<file path="src/rtl/lc3_types_pkg.sv">
// Shared LC3 fetch-path types.
//   word_t           16-bit LC3 machine word (addresses and instructions)
//   PC_RESET_DEFAULT PC value loaded on reset unless overridden
//   fetch_tag_t      bookkeeping carried alongside an outstanding imem read
//   TAG_EMPTY        tag value for an empty pipeline slot
//   pc_incr()        PC+1, wrapping modulo 2^16
package lc3_types_pkg;

  typedef logic [15:0] word_t;

  localparam word_t PC_RESET_DEFAULT = 16'h3000;

  typedef struct packed {
    logic  valid;
    word_t npc;
  } fetch_tag_t;

  localparam fetch_tag_t TAG_EMPTY = '{valid: 1'b0, npc: 16'h0000};

  function automatic word_t pc_incr(input word_t pc_val);
    return pc_val + 16'd1;
  endfunction

endpackage

</file>
<file path="src/rtl/lc3_fetch_tag_pipe.sv">
// Fixed-depth shift register of fetch tags, one slot per cycle of imem latency.
//   clk_i    clock
//   rst_i    synchronous active-high clear of every slot
//   push_i   a read is issued this cycle (enters slot 0 as valid)
//   npc_i    next-PC recorded with the issued read
//   squash_i invalidate every slot, including the one being pushed
//   tag_o    oldest slot; lines up with the imem data for that read
module lc3_fetch_tag_pipe
  import lc3_types_pkg::*;
#(
  parameter int DEPTH = 1
) (
  input  logic       clk_i,
  input  logic       rst_i,
  input  logic       push_i,
  input  word_t      npc_i,
  input  logic       squash_i,
  output fetch_tag_t tag_o
);

  fetch_tag_t pipe_q [DEPTH];
  fetch_tag_t pipe_d [DEPTH];

  always_comb begin
    for (int i = 0; i < DEPTH; i++) pipe_d[i] = pipe_q[i];
    // A slot is written every cycle; idle cycles insert a bubble.
    pipe_d[0] = '{valid: push_i, npc: npc_i};
    for (int i = 1; i < DEPTH; i++) pipe_d[i] = pipe_q[i-1];
    if (squash_i) begin
      for (int i = 0; i < DEPTH; i++) pipe_d[i].valid = 1'b0;
    end
  end

  always_ff @(posedge clk_i) begin
    if (rst_i) begin
      for (int i = 0; i < DEPTH; i++) pipe_q[i] <= TAG_EMPTY;
    end else begin
      pipe_q <= pipe_d;
    end
  end

  assign tag_o = pipe_q[DEPTH-1];

endmodule

</file>
<file path="src/rtl/lc3_fetch_stage.sv">
// LC3 fetch stage: owns the PC, strobes instruction-memory reads, tracks the
// reads in flight and hands each returned instruction plus its next-PC to
// decode. A taken branch redirects the PC and discards every wrong-path read.
//   clock            single clock, posedge
//   reset            synchronous, active-high
//   enable_fetch     controller allows an imem read this cycle
//   enable_updatePC  controller allows a PC update this cycle
//   br_taken/taddr   redirect request and target (only with enable_updatePC)
//   pc               registered imem read address
//   instrmem_rd      imem read strobe (combinational)
//   imem_dout        instruction returned IMEM_LATENCY cycles after strobe
//   dout/npc_out     instruction and its PC+1 for decode
//   enable_decode    dout/npc_out valid this cycle
module lc3_fetch_stage
  import lc3_types_pkg::*;
#(
  parameter logic [15:0] PC_RESET     = PC_RESET_DEFAULT,
  parameter int          IMEM_LATENCY = 1
) (
  input  logic        clock,
  input  logic        reset,
  input  logic        enable_fetch,
  input  logic        enable_updatePC,
  input  logic        br_taken,
  input  logic [15:0] taddr,
  output logic [15:0] pc,
  output logic        instrmem_rd,
  input  logic [15:0] imem_dout,
  output logic [15:0] dout,
  output logic [15:0] npc_out,
  output logic        enable_decode
);

  if (IMEM_LATENCY < 1 || IMEM_LATENCY > 3) begin : g_bad_latency
    $error("lc3_fetch_stage: IMEM_LATENCY must be in 1..3");
  end

  word_t      pc_q, pc_d;
  word_t      dout_q, dout_d;
  word_t      npc_q, npc_d;
  logic       dec_q, dec_d;
  logic       redirect;
  word_t      pc_seq;
  fetch_tag_t ret_tag;

  assign instrmem_rd = enable_fetch & ~reset;
  assign redirect    = br_taken & enable_updatePC;
  assign pc_seq      = pc_incr(pc_q);

  always_comb begin
    pc_d = pc_q;
    if (redirect) begin
      pc_d = taddr;
    end else if (enable_updatePC) begin
      pc_d = pc_seq;
    end
  end

  // Issue -> return: tags ride a latency-deep pipe alongside the imem read.
  lc3_fetch_tag_pipe #(
    .DEPTH (IMEM_LATENCY)
  ) u_tag_pipe (
    .clk_i    (clock),
    .rst_i    (reset),
    .push_i   (instrmem_rd),
    .npc_i    (pc_seq),
    .squash_i (redirect),
    .tag_o    (ret_tag)
  );

  // Return -> decode: the read returning in a redirect cycle is wrong-path too.
  always_comb begin
    dout_d = dout_q;
    npc_d  = npc_q;
    dec_d  = 1'b0;
    if (ret_tag.valid && !redirect) begin
      dout_d = imem_dout;
      npc_d  = ret_tag.npc;
      dec_d  = 1'b1;
    end
  end

  always_ff @(posedge clock) begin
    if (reset) begin
      pc_q   <= PC_RESET;
      dout_q <= '0;
      npc_q  <= '0;
      dec_q  <= 1'b0;
    end else begin
      pc_q   <= pc_d;
      dout_q <= dout_d;
      npc_q  <= npc_d;
      dec_q  <= dec_d;
    end
  end

  assign pc            = pc_q;
  assign dout          = dout_q;
  assign npc_out       = npc_q;
  assign enable_decode = dec_q;

endmodule

</file>
<file path="config.mk">
export PLATFORM = ihp-sg13g2
export DESIGN_NAME = lc3_fetch_stage
export DESIGN_NICKNAME = d
export VERILOG_FILES = /design/src/rtl/lc3_types_pkg.sv /design/src/rtl/lc3_fetch_tag_pipe.sv /design/src/rtl/lc3_fetch_stage.sv
export SDC_FILE = /design/constraint.sdc
export NUM_CORES = 1
export LEC_CHECK = 0
export BUFFER_PORTS_ARGS = -buffer_cell sg13g2_buf_2
export CORE_ASPECT_RATIO = 0.9
export CORE_UTILIZATION = 30
export DETAILED_ROUTE_END_ITERATION = 8
export GPL_TIMING_DRIVEN = 0
export PLACE_DENSITY_LB_ADDON = 0.12
export SYNTH_ARGS = -nofsm -noshare
export SYNTH_HDL_FRONTEND = slang
export SYNTH_SLANG_ARGS = --single-unit
export TNS_END_PERCENT = 50
</file>
<file path="constraint.sdc">
create_clock -name clock -period 1.4 [get_ports clock]
set_input_delay 0.14 -clock clock [delete_from_list [all_inputs] [get_ports clock]]
set_output_delay 0.14 -clock clock [all_outputs]
set_load 0.05 [all_outputs]
</file>
* Word level (Yosys, flattened, before mapping)
Index checks and enable logic that the tools add are counted.
** Operators by class
- Add/subtract/negate cells :: 1
- Multiplexer cells :: 3
- Bitwise operators :: 3
- Reduce and logical (&&, ||, !) cells :: 4
** Operators with widths (number)
- $mux 16 :: 2
- $add 16x1->16 const B :: 1
- $and 1x1->1 :: 2
- $reduce_bool 2->1 :: 1
- $reduce_or 2->1 :: 1
- $logic_and 1x1->1 :: 1
- $logic_not 1->1 :: 1
- $mux 1 :: 1
- $not 1->1 :: 1
** Storage, ports and cells
- Register bits after elaboration :: 66
- Output and inout bits :: 50
- Logic and storage cells :: 17

* Longest topological paths before layout
Gate-level depths: netlist of run 1.
- Word-level depth :: 4
- Mapped depth :: 7
- Depth with buffers taken out :: 4

* Cells and area by module
A second synthesis of run 1 with hierarchy kept.
** Unflattened totals
- Cell total of the unflattened synthesis :: 348
- Area, all modules :: 5952.7 µm²
** Modules (own cells, without submodules)
- lc3_fetch_stage :: instances 1, cells an instance 310, area each 4818.7 µm², sequential area each 2400.5 µm²
- lc3_fetch_tag_pipe :: instances 1, cells an instance 38, area each 1134.0 µm², sequential area each 832.8 µm²

* Worst setup path before layout of run 1
Ideal clock, no wire load.
- Kind :: register to register
- Start point :: register pc_q[1] (netlist: pc[1])
- End point :: register pc_q[13] (netlist: pc[13])
- Setup time :: 128 ps
- Arrival :: 1126 ps
- Required time :: 1272 ps
- Setup slack :: 146 ps
- Cell stages (with the launch flop) :: 7
- Clock period less this slack :: 1254 ps
- Cell sequence :: dfrbpq_1 > buf_8 > nand4_1 > buf_4 > nor4_2 > mux2_1 > o21ai_1
** Between the ends
- Cells in the longest elaborated chain, start to end :: 3
** RTL lines
- start: declaration :: line lc3_fetch_stage.sv:38 : word_t pc_q, pc_d;
- start signal: assignment :: line lc3_fetch_stage.sv:90 : pc_q <= pc_d;
- $add 16x1->16 :: line lc3_types_pkg.sv:21 : return pc_val + 16'd1;
- $mux 16 :: line lc3_fetch_stage.sv:54 : end else if (enable_updatePC) begin
- $mux 16 :: line lc3_fetch_stage.sv:52 : if (redirect) begin
No other way between the ends. The select of a mux whose other input is x is not followed.
A chain may end at the register's enable or synchronous reset.

* Worst setup path after layout of run 1
- Start point :: register pc_q[1] (netlist: pc[1])
- End point :: register pc_q[12] (netlist: pc[12])
The elaborated chain is that of the path after synthesis.

==> results of run 1 <==
registers in the layout (all words and copies together), names as in the netlist:
name and count:
dout 16, enable_decode 1, npc_out 16, pc 16
u_tag_pipe.tag_o 17
path summary, 6_finish.rpt:
path / endpoint / depth (start not counted)
worst max-delay path: pc[12] / 7
worst min-delay path: dout[12] / 3
worst max register to register: pc[12] / 7
worst min register to register: npc_out[5] / 2
worst min-delay path, stage by stage:
cell	delay, ps
buf_2	60
nand2_1	30
a21oi_1	50
Yosys cell counts:
master     n  area [um^2]
nor2_2     1         10.9
nand2_1   81          588
tiehi      1         7.26
and2_1     8         72.6
nand3b_1   1         12.7
mux2_1     7          127
buf_8      2         47.2
a22oi_1    7         75.9
a221oi_1   3         43.5
inv_1      8         43.5
buf_1     14          102
nor2_1    20          145
o21ai_1   17          154
or2_1      2         18.1
a21o_1     4         50.8
buf_2      7         63.5
dfrbpq_1  66         3230
nor2b_1    5         45.4
and4_1     1         14.5
nor4_1     2         21.8
nor4_2     3         65.3
nand2b_1   8         72.6
nand4_1    3         32.7
nor2b_2    2         25.4
xor2_1     3         43.5
and3_1     4         50.8
xnor2_1    9          131
nand3_1    4         36.3
nor3_1     8         72.6
buf_4      1         14.5
or3_1      1         12.7
a21oi_1   48          435
where the power goes:
| part | switching (mW) | total [mW] | internal [mW] |
|---|---|---|---|
| clock | 0.718 | 2.45 | 1.74 |
| combinational | 0.235 | 0.369 | 0.134 |
| sequential | 0.0356 | 2.67 | 2.63 |
| total | 0.988 | 5.49 | 4.50 |
cells in the final DEF (no fill, tap or decap), types with 4 or more instances in the layout:
master,instances
a21o_1,4
a21oi_1,48
a22oi_1,7
and2_1,8
and3_1,4
buf_1,36
buf_16,16
buf_2,91
dfrbpq_1,66
dlygate4sd3_1,5
inv_1,22
mux2_1,7
nand2_1,81
nand2b_1,8
nand3_1,4
nor2_1,20
nor2b_1,5
nor3_1,8
o21ai_1,17
tiehi,66
xnor2_1,9
stage by stage:
stage                     total power [mW]  hold WS, ps  area [um^2]  setup WS, ps
after floorplan                       2.91          246         6340           146
after global placement                3.03          270         7090           157
after detailed placement              3.05          271         7260          35.4
after CTS                             5.55         2.07         8170          25.5
after global routing                  5.68         2.15         8170          11.3
final                                 5.49         22.0         8170           115
metal layers:
metal   share of wire [%]  vias up  global-route usage [%]  wire (um)
Metal3                 50       37                    10.9       6670
Metal4               0.68        3                       0         91
Metal5              0.052        -                       0          7
Metal1                  -     1580                       -          -
Metal2                 50     1268                    14.0       6660
what timing repair did:
| item | in CTS | in global routing |
|---|---|---|
| hold buffers | 5 | 0 |
| gates resized for setup | 0 | 1 |
| hold endpoints to repair | 5 | 0 |
| endpoints found under the setup margin | 0 | 5 |
kinds of logic (layout without fill, tap and decap cells):
| kind of cell | after synthesis | in the layout | share of synthesized area [%] |
|---|---|---|---|
| xor gates and xnor gates | 12 | 12 | 2.97 |
| other | 1 | 66 | 0.124 |
| and+or+nand+nor | 154 | 154 | 22.1 |
| muxes | 7 | 7 | 2.16 |
| DFF | 66 | 66 | 55.1 |
| buffers and inverters | 32 | 174 | 4.61 |
| AOI/OAI and AO/OA | 79 | 79 | 12.9 |
layout make-up:
cell class              count  area, um^2  area share (%)
tie cells                  66         479            5.86
clock buffers              17         749            9.17
plain buffers              24         227            2.78
clock inverters            14        76.2           0.933
flip-flops and latches     66        3230            39.6
repair buffers            111        1000            12.3
multi-input cells         252        2360            28.9
inverters                   8        43.5           0.533
==> run_results.csv, run 1 <==
group,metric,value,unit
clock_network,tritoncts,"done",
placement,placedCellCount,522,
run_status,violations,"max-fanout violations",
floorplan,dieArea,0.0306,mm^2
synth,yosys.cell_types.count,32,
finish,nFillCells,1217,
floorplan,coreArea,0.0189,mm^2
worst_setup_path,crit_slowest_cell,"mux2_1",
grt,gr-total-overflow,0,
floorplan,die_height,168,um
worst_setup_path,worstPathRequired,1560,ps
clock_network,clk_pin_slew,30,ps
worst_setup_path,cp_num_buf_inv,3,
clock_network,cts_buffer_depth,2,
clock_network,cts-root-buf,"buf_8",
worst_setup_path,startpoint,"pc[1]",
worst_setup_path,end_kind,"flop",
grt,antenna_found_initial,0,
floorplan,io_pins,87,
worst_setup_path,critPathKind,"reg -> reg",
floorplan,n_tap_cell,0,
sta,post-route-period-util,91.8,%
power,p_leak,704,nW
clock_network,clk_latency,290,ps
placement,hpwl,10500,um
synth,syn-instance-count,351,
floorplan,fp.dieW,182,um
floorplan,start_util,31.1,%
placement,place_congestion,0.497,
finish,instances_no_fill,558,
sta,drv_fanout,1,
clock_network,clkSinkCount,66,
grt,track_usage,6.15,%
worst_setup_path,cp_slowest_stage_delay,210,ps
synth,ys_seq_area_share,55.1,%
sta,fmax,0.778,GHz
placement,numPortBuffers,83,
synth,synth-seq-cells,66,
run_status,status,"complete, but fails checks",
worst_setup_path,reg2reg_slack,120,ps
clock_network,htree_levels,4,
routing,wl_per_cell,24.1,um
sta,setup_violations,0,
clock_network,post-cts-setup-buffers,0,
sta,rsz0062_at_grt,"false",
sta,worstMarginPinSlew,261,ps
grt,grt_pass1_vias,3169,
finish,drive_gt1_share,21.0,%
worst_setup_path,regToRegStartpoint,"pc[1]",
sta,relSlewSlack,89.6,%
worst_hold_path,hold_class,"in -> reg",
sta,setup_tns,0,ps
grt,grt_pass1_wl,21000,um
routing,detail_route.drc_violations,0,
routing,drt_first_iter_violations,155,
routing,vias_per_cell,5.18,
routing,firstDrtPassIters,4,
finish,diodes,0,
worst_setup_path,arrival,1440,ps
worst_setup_path,cp-start-kind,"flop",
synth,syn-cell-area,0.00587,mm^2
sta,period_needed,1280,ps
clock_network,cts_buffers,17,
routing,via_count,2888,
worst_hold_path,hp-start,"imem_dout[12]",
synth,synth.avg_cell_area,16.7,um^2
grt,grt_max_degree,17,
finish,utilization,43.3,%
routing,routed_wirelength,13400,um
floorplan,rows,34,
flow_run,cap_violations,0,
power,p_per_area,672,mW/mm^2
power,peakVddDrop,0.0113,V
sta,hold_viol,0,
synth,ys_warn_count,1,
sta,skew,4.18,ps
worst_setup_path,crit_family,"buffers and inverters",
worst_setup_path,path_max_fanout,8,
routing,drtAntennaViolNets,0,
finish,final_nets,583,
sta,maxSlewViolCount,0,
worst_setup_path,crit_chain,"buf_8 > buf_2 > nand4_1 > buf_4 > nor4_2 > mux2_1 > o21ai_1",
finish,areaGrowthSynthToFinish,39.2,%
Power figures use the tool's default switching activity.
==> inputs of run 2 (changes only) <==
Settings changed: CORE_ASPECT_RATIO 0.9 to 0.6.
==> run_results.csv, run 2 (synthesis gave the netlist of run 1 again) <==
group,metric,value,unit
clock_network,cts_buffer_depth,2,
sta,setup_tns,0,ps
finish,layout_commonest_cell,"buf_2",
worst_hold_path,hp-start,"reset",
power,p_leak,714,nW
placement,place_congestion,0.494,
sta,drv_fanout,1,
sta,maxSlewViolCount,0,
routing,routed_wirelength,13600,um
clock_network,clkSinkCount,66,
sta,setup_violations,0,
worst_setup_path,regToRegStartpoint,"pc[1]",
floorplan,dieArea,0.0309,mm^2
flow_run,cap_violations,0,
finish,layout_common_cells,"buf_2 (91), nand2_1 (81), dfrbpq_1 (66), tiehi (66), a21oi_1 (48)",
floorplan,coreArea,0.0191,mm^2
sta,holdWs,19.3,ps
clock_network,clk_pin_slew,30,ps
grt,track_usage,6.12,%
worst_setup_path,end_kind,"flop",
routing,drtAntennaViolNets,0,
worst_hold_path,worst_hold_path.endpoint,"pc[14]",
worst_setup_path,reg2regPathDepth,7,
sta,worstMarginPinSlew,324,ps
clock_network,tritoncts,"done",
grt,antenna_found_initial,0,
floorplan,n_tap_cell,0,
finish,largest_register_ffs,17,
run_status,status,"complete, but fails checks",
power,p_per_area,667,mW/mm^2
finish,diodes,0,
power,peakVddDrop,0.0189,V
floorplan,io_pins,87,
worst_setup_path,arrival,1460,ps
routing,firstDrtPassIters,4,
floorplan,fp.dieW,216,um
clock_network,htree_levels,4,
sta,post-route-period-util,92.7,%
routing,detail_route.drc_violations,0,
finish,drive_gt1_share,20.9,%
clock_network,clk_latency,300,ps
run_status,violations,"max-fanout violations",
sta,skew,10.5,ps
worst_setup_path,reg2reg_slack,100,ps
routing,wl_per_cell,24.2,um
grt,grt_pass1_vias,3097,
placement,hpwl,10900,um
finish,areaGrowthSynthToFinish,40.0,%
sta,period_needed,1300,ps
sta,relSlewSlack,87.1,%
clock_network,cts_buffers,17,
routing,metal4_length,207,um
grt,grt_max_degree,17,
sta,rsz0062_at_grt,"false",
worst_setup_path,path_max_fanout,8,
worst_setup_path,cp-start-kind,"flop",
floorplan,die_height,143,um
sta,fmax,0.770,GHz
worst_setup_path,critPathKind,"reg -> reg",
routing,vias_per_cell,5.11,
grt,gr-total-overflow,0,
worst_hold_path,hold_class,"in -> reg",
routing,via_count,2865,
floorplan,start_util,30.8,%
finish,nFillCells,1219,
floorplan,rows,28,
routing,route.metal3.wl,6980,um
worst_setup_path,timing.rr.end,"pc[12]",
finish,final_nets,586,
sta,hold_viol,0,
placement,numPortBuffers,83,
worst_hold_path,worstHoldPathCells,2,
clock_network,cts-root-buf,"buf_8",
routing,wl_metal2,6370,um
worst_setup_path,worstPathRequired,1560,ps
routing,drt_first_iter_violations,123,
grt,grt_pass1_wl,20400,um
## run 2: cell types whose count changed in the layout (fill, tap and decap cells not counted)
cell and change:
dlygate4sd3_1 +3
## run 2: worst max-delay path: stages (launching register included)
cell and delay [ps]:
dfrbpq_1 200, buf_8 80, buf_2 110, nand4_1 130, buf_4 140, nor4_2 200, mux2_1 220, o21ai_1 90
## run 2: metal layers
layer | GRT usage, % | part of all wire [%] | vias up
Metal1 | - | - | 1583
Metal2 | 13.0 | 47 | 1255
Metal3 | 11.5 | 52 | 27
Metal4 | 0.162 | 1.5 | 0
Metal5 | 0 | 0 | -
## run 2: worst max path at each step
stage                     from  endpoint  slack, ps  cells after the start
2_1_floorplan            pc[1]    pc[13]        150                      6
3_3_place_gp             pc[5]    pc[12]        200                      5
3_5_place_dp   enable_updatePC  dout[11]         40                      9
4_1_cts                  pc[1]    pc[12]         40                      7
5_1_grt                  pc[1]    pc[13]         30                      7
6_report                 pc[1]    pc[12]        100                      7
## run 2: area by class of cell
cell class | instances | area, um^2 | share of cell area, %
clock inverter | 14 | 76.2 | 0.927
timing repair buffer | 114 | 1050 | 12.8
sequential | 66 | 3230 | 39.3
inverter | 8 | 43.5 | 0.530
multi-input combinational | 252 | 2360 | 28.7
clock buffer | 17 | 749 | 9.12
tie | 66 | 479 | 5.83
buffer | 24 | 227 | 2.76
## run 2: what timing repair did
item / in CTS / in global routing
hold endpoints to repair: 4 / 4
setup endpoints to repair: 0 / 3
setup buffers: 0 / 0
gates resized for setup: 0 / 1
hold buffers: 4 / 4
## run 2: power breakdown
part	internal [mW]	switching (mW)	total, mW
sequential	2.63	0.0354	2.67
combinational	0.138	0.238	0.376
clock	1.74	0.701	2.44
## run 2: stage by stage
step / util [%] / instances / total power [mW] / cell area (um^2) / setup WS [ps]
finish: 43.1 / 561 / 5.48 / 8220 / 102
global route: 43.1 / 561 / 5.67 / 8220 / 31.6
CTS: 42.8 / 557 / 5.53 / 8150 / 35.8
detailed placement: 38.1 / 522 / 3.05 / 7260 / 41.5
global placement: 37.2 / 499 / 3.03 / 7090 / 198
floorplan: - / 416 / 2.91 / 6340 / 146
==> inputs of run 3 (changes only) <==
Settings changed: CORE_UTILIZATION 30 to 54, MAX_ROUTING_LAYER from default to Metal4.
==> run_results.csv, run 3 (synthesis gave the netlist of run 1 again) <==
group,metric,value,unit
finish,layout_common_cells,"buf_2 (91), nand2_1 (81), dfrbpq_1 (66), tiehi (66), a21oi_1 (48)",
finish,instances_no_fill,570,
sta,period_needed,1320,ps
sta,drv_fanout,1,
sta,rsz0062_at_grt,"false",
worst_setup_path,end_kind,"flop",
finish,final_nets,595,
placement,place_congestion,0.626,
clock_network,tritoncts,"done",
grt,gr-total-overflow,0,
worst_hold_path,worst_hold_path.endpoint,"pc[6]",
worst_setup_path,cp-start-kind,"flop",
grt,grt_pass1_wl,21000,um
routing,via_count,3024,
power,p_leak,178,nW
sta,setup_tns,0,ps
floorplan,dieArea,0.0196,mm^2
sta,setup_violations,0,
clock_network,htree_levels,4,
sta,setup_ws,76.5,ps
grt,grt_max_degree,17,
sta,fmax,0.756,GHz
worst_setup_path,worstPathRequired,1600,ps
clock_network,clk_pin_slew,30,ps
floorplan,die_height,116,um
routing,drt_first_iter_violations,250,
sta,relSlewSlack,87.9,%
sta,worstMarginPinSlew,303,ps
worst_setup_path,arrival,1530,ps
grt,track_usage,13.0,%
finish,nFillCells,451,
floorplan,n_tap_cell,0,
routing,detail_route.drc_violations,0,
worst_setup_path,path_max_fanout,8,
power,peakVddDrop,0.00628,V
sta,maxSlewViolCount,0,
placement,hpwl,10200,um
worst_setup_path,regToRegStartpoint,"pc[1]",
worst_hold_path,worstHoldPathCells,3,
clock_network,cts-root-buf,"buf_4",
routing,vias_per_cell,5.31,
worst_hold_path,hold_class,"in -> reg",
placement,dp_slack,33.4,ps
worst_setup_path,timing.rr.end,"pc[12]",
placement,numPortBuffers,83,
finish,largest_register_ffs,17,
finish,utilization,79.1,%
finish,layout_commonest_cell,"buf_2",
clock_network,clk_latency,330,ps
finish,areaGrowthSynthToFinish,36.4,%
clock_network,cts_buffers,17,
flow_run,cap_violations,0,
sta,hold_viol,0,
floorplan,start_util,58.0,%
clock_network,cts_buffer_depth,2,
floorplan,fp.dieW,170,um
routing,routed_wirelength,13400,um
clock_network,post-cts-setup-buffers,0,
worst_setup_path,critPathKind,"reg -> reg",
power,p_per_area,563,mW/mm^2
finish,diodes,0,
worst_setup_path,reg2reg_slack,80,ps
grt,grt_pass1_vias,3240,
sta,skew,3.70,ps
grt,antenna_found_initial,0,
finish,drive_gt1_share,20.5,%
clock_network,clkSinkCount,66,
floorplan,io_pins,87,
worst_hold_path,hp-start,"taddr[6]",
run_status,status,"complete, but fails checks",
floorplan,coreArea,0.0101,mm^2
routing,drtAntennaViolNets,0,
sta,post-route-period-util,94.5,%
worst_setup_path,reg2regPathDepth,7,
placement,placedCellCount,522,
routing,firstDrtPassIters,4,
floorplan,rows,20,
routing,wl_per_cell,23.5,um
run_status,violations,"max-fanout violations",
sta,holdWs,29.5,ps
==> run 3: metal layers <==
layer / vias to the layer above / share of wire [%] / wire length [um] / global-route usage (%)
Metal5: - / 0 / 0 / -
Metal4: 0 / 2.3 / 312 / 0
Metal3: 57 / 46 / 6150 / 15.6
Metal2: 1373 / 52 / 6940 / 22.7
Metal1: 1594 / - / - / -
==> run 3: power breakdown <==
| part | internal, mW | switching, mW | total [mW] |
|---|---|---|---|
| registers | 2.63 | 0.0362 | 2.66 |
| clock network | 0.890 | 0.557 | 1.45 |
| logic | 0.152 | 0.245 | 0.397 |
==> run 3: timing repair <==
item                                    4_1_cts  5_1_grt
hold buffers                                 17        0
endpoints found under the setup margin        0        5
gates resized for setup                       0        1
endpoints found under the hold margin        17        0
==> run 3: cell type report <==
type | count | area, um^2 | share of cell area [%]
flip-flops and latches | 66 | 3230 | 40.4
tie cells | 66 | 479 | 5.98
multi-input cells | 252 | 2360 | 29.5
clock inverters | 14 | 76.2 | 0.952
repair buffers | 123 | 1200 | 15.0
clock buffers | 17 | 392 | 4.89
inverters | 8 | 43.5 | 0.544
plain buffers | 24 | 227 | 2.83
==> run 3: worst max path at each step <==
stage | from | depth (start not counted) | to
2_1_floorplan | pc[1] | 6 | pc[13]
3_3_place_gp | pc[5] | 5 | pc[12]
3_5_place_dp | pc[1] | 7 | pc[12]
4_1_cts | pc[1] | 7 | pc[12]
5_1_grt | pc[1] | 7 | pc[13]
6_report | pc[1] | 7 | pc[12]
==> run 3: worst max-delay path, stage by stage, from the launching register on <==
cell,delay [ps]
dfrbpq_1,200
buf_8,80
buf_2,110
nand4_1,130
buf_4,140
nor4_2,220
mux2_1,220
o21ai_1,90
==> run 3: per-stage QoR <==
| stage | instance area [um^2] | power [mW] |
|---|---|---|
| 3_5_place_dp | 7260 | 3.05 |
| 4_1_cts | 8010 | 4.52 |
| 2_1_floorplan | 6340 | 2.91 |
| 5_1_grt | 8010 | 4.65 |
| 6_report | 8010 | 4.51 |
| 3_3_place_gp | 7090 | 3.02 |
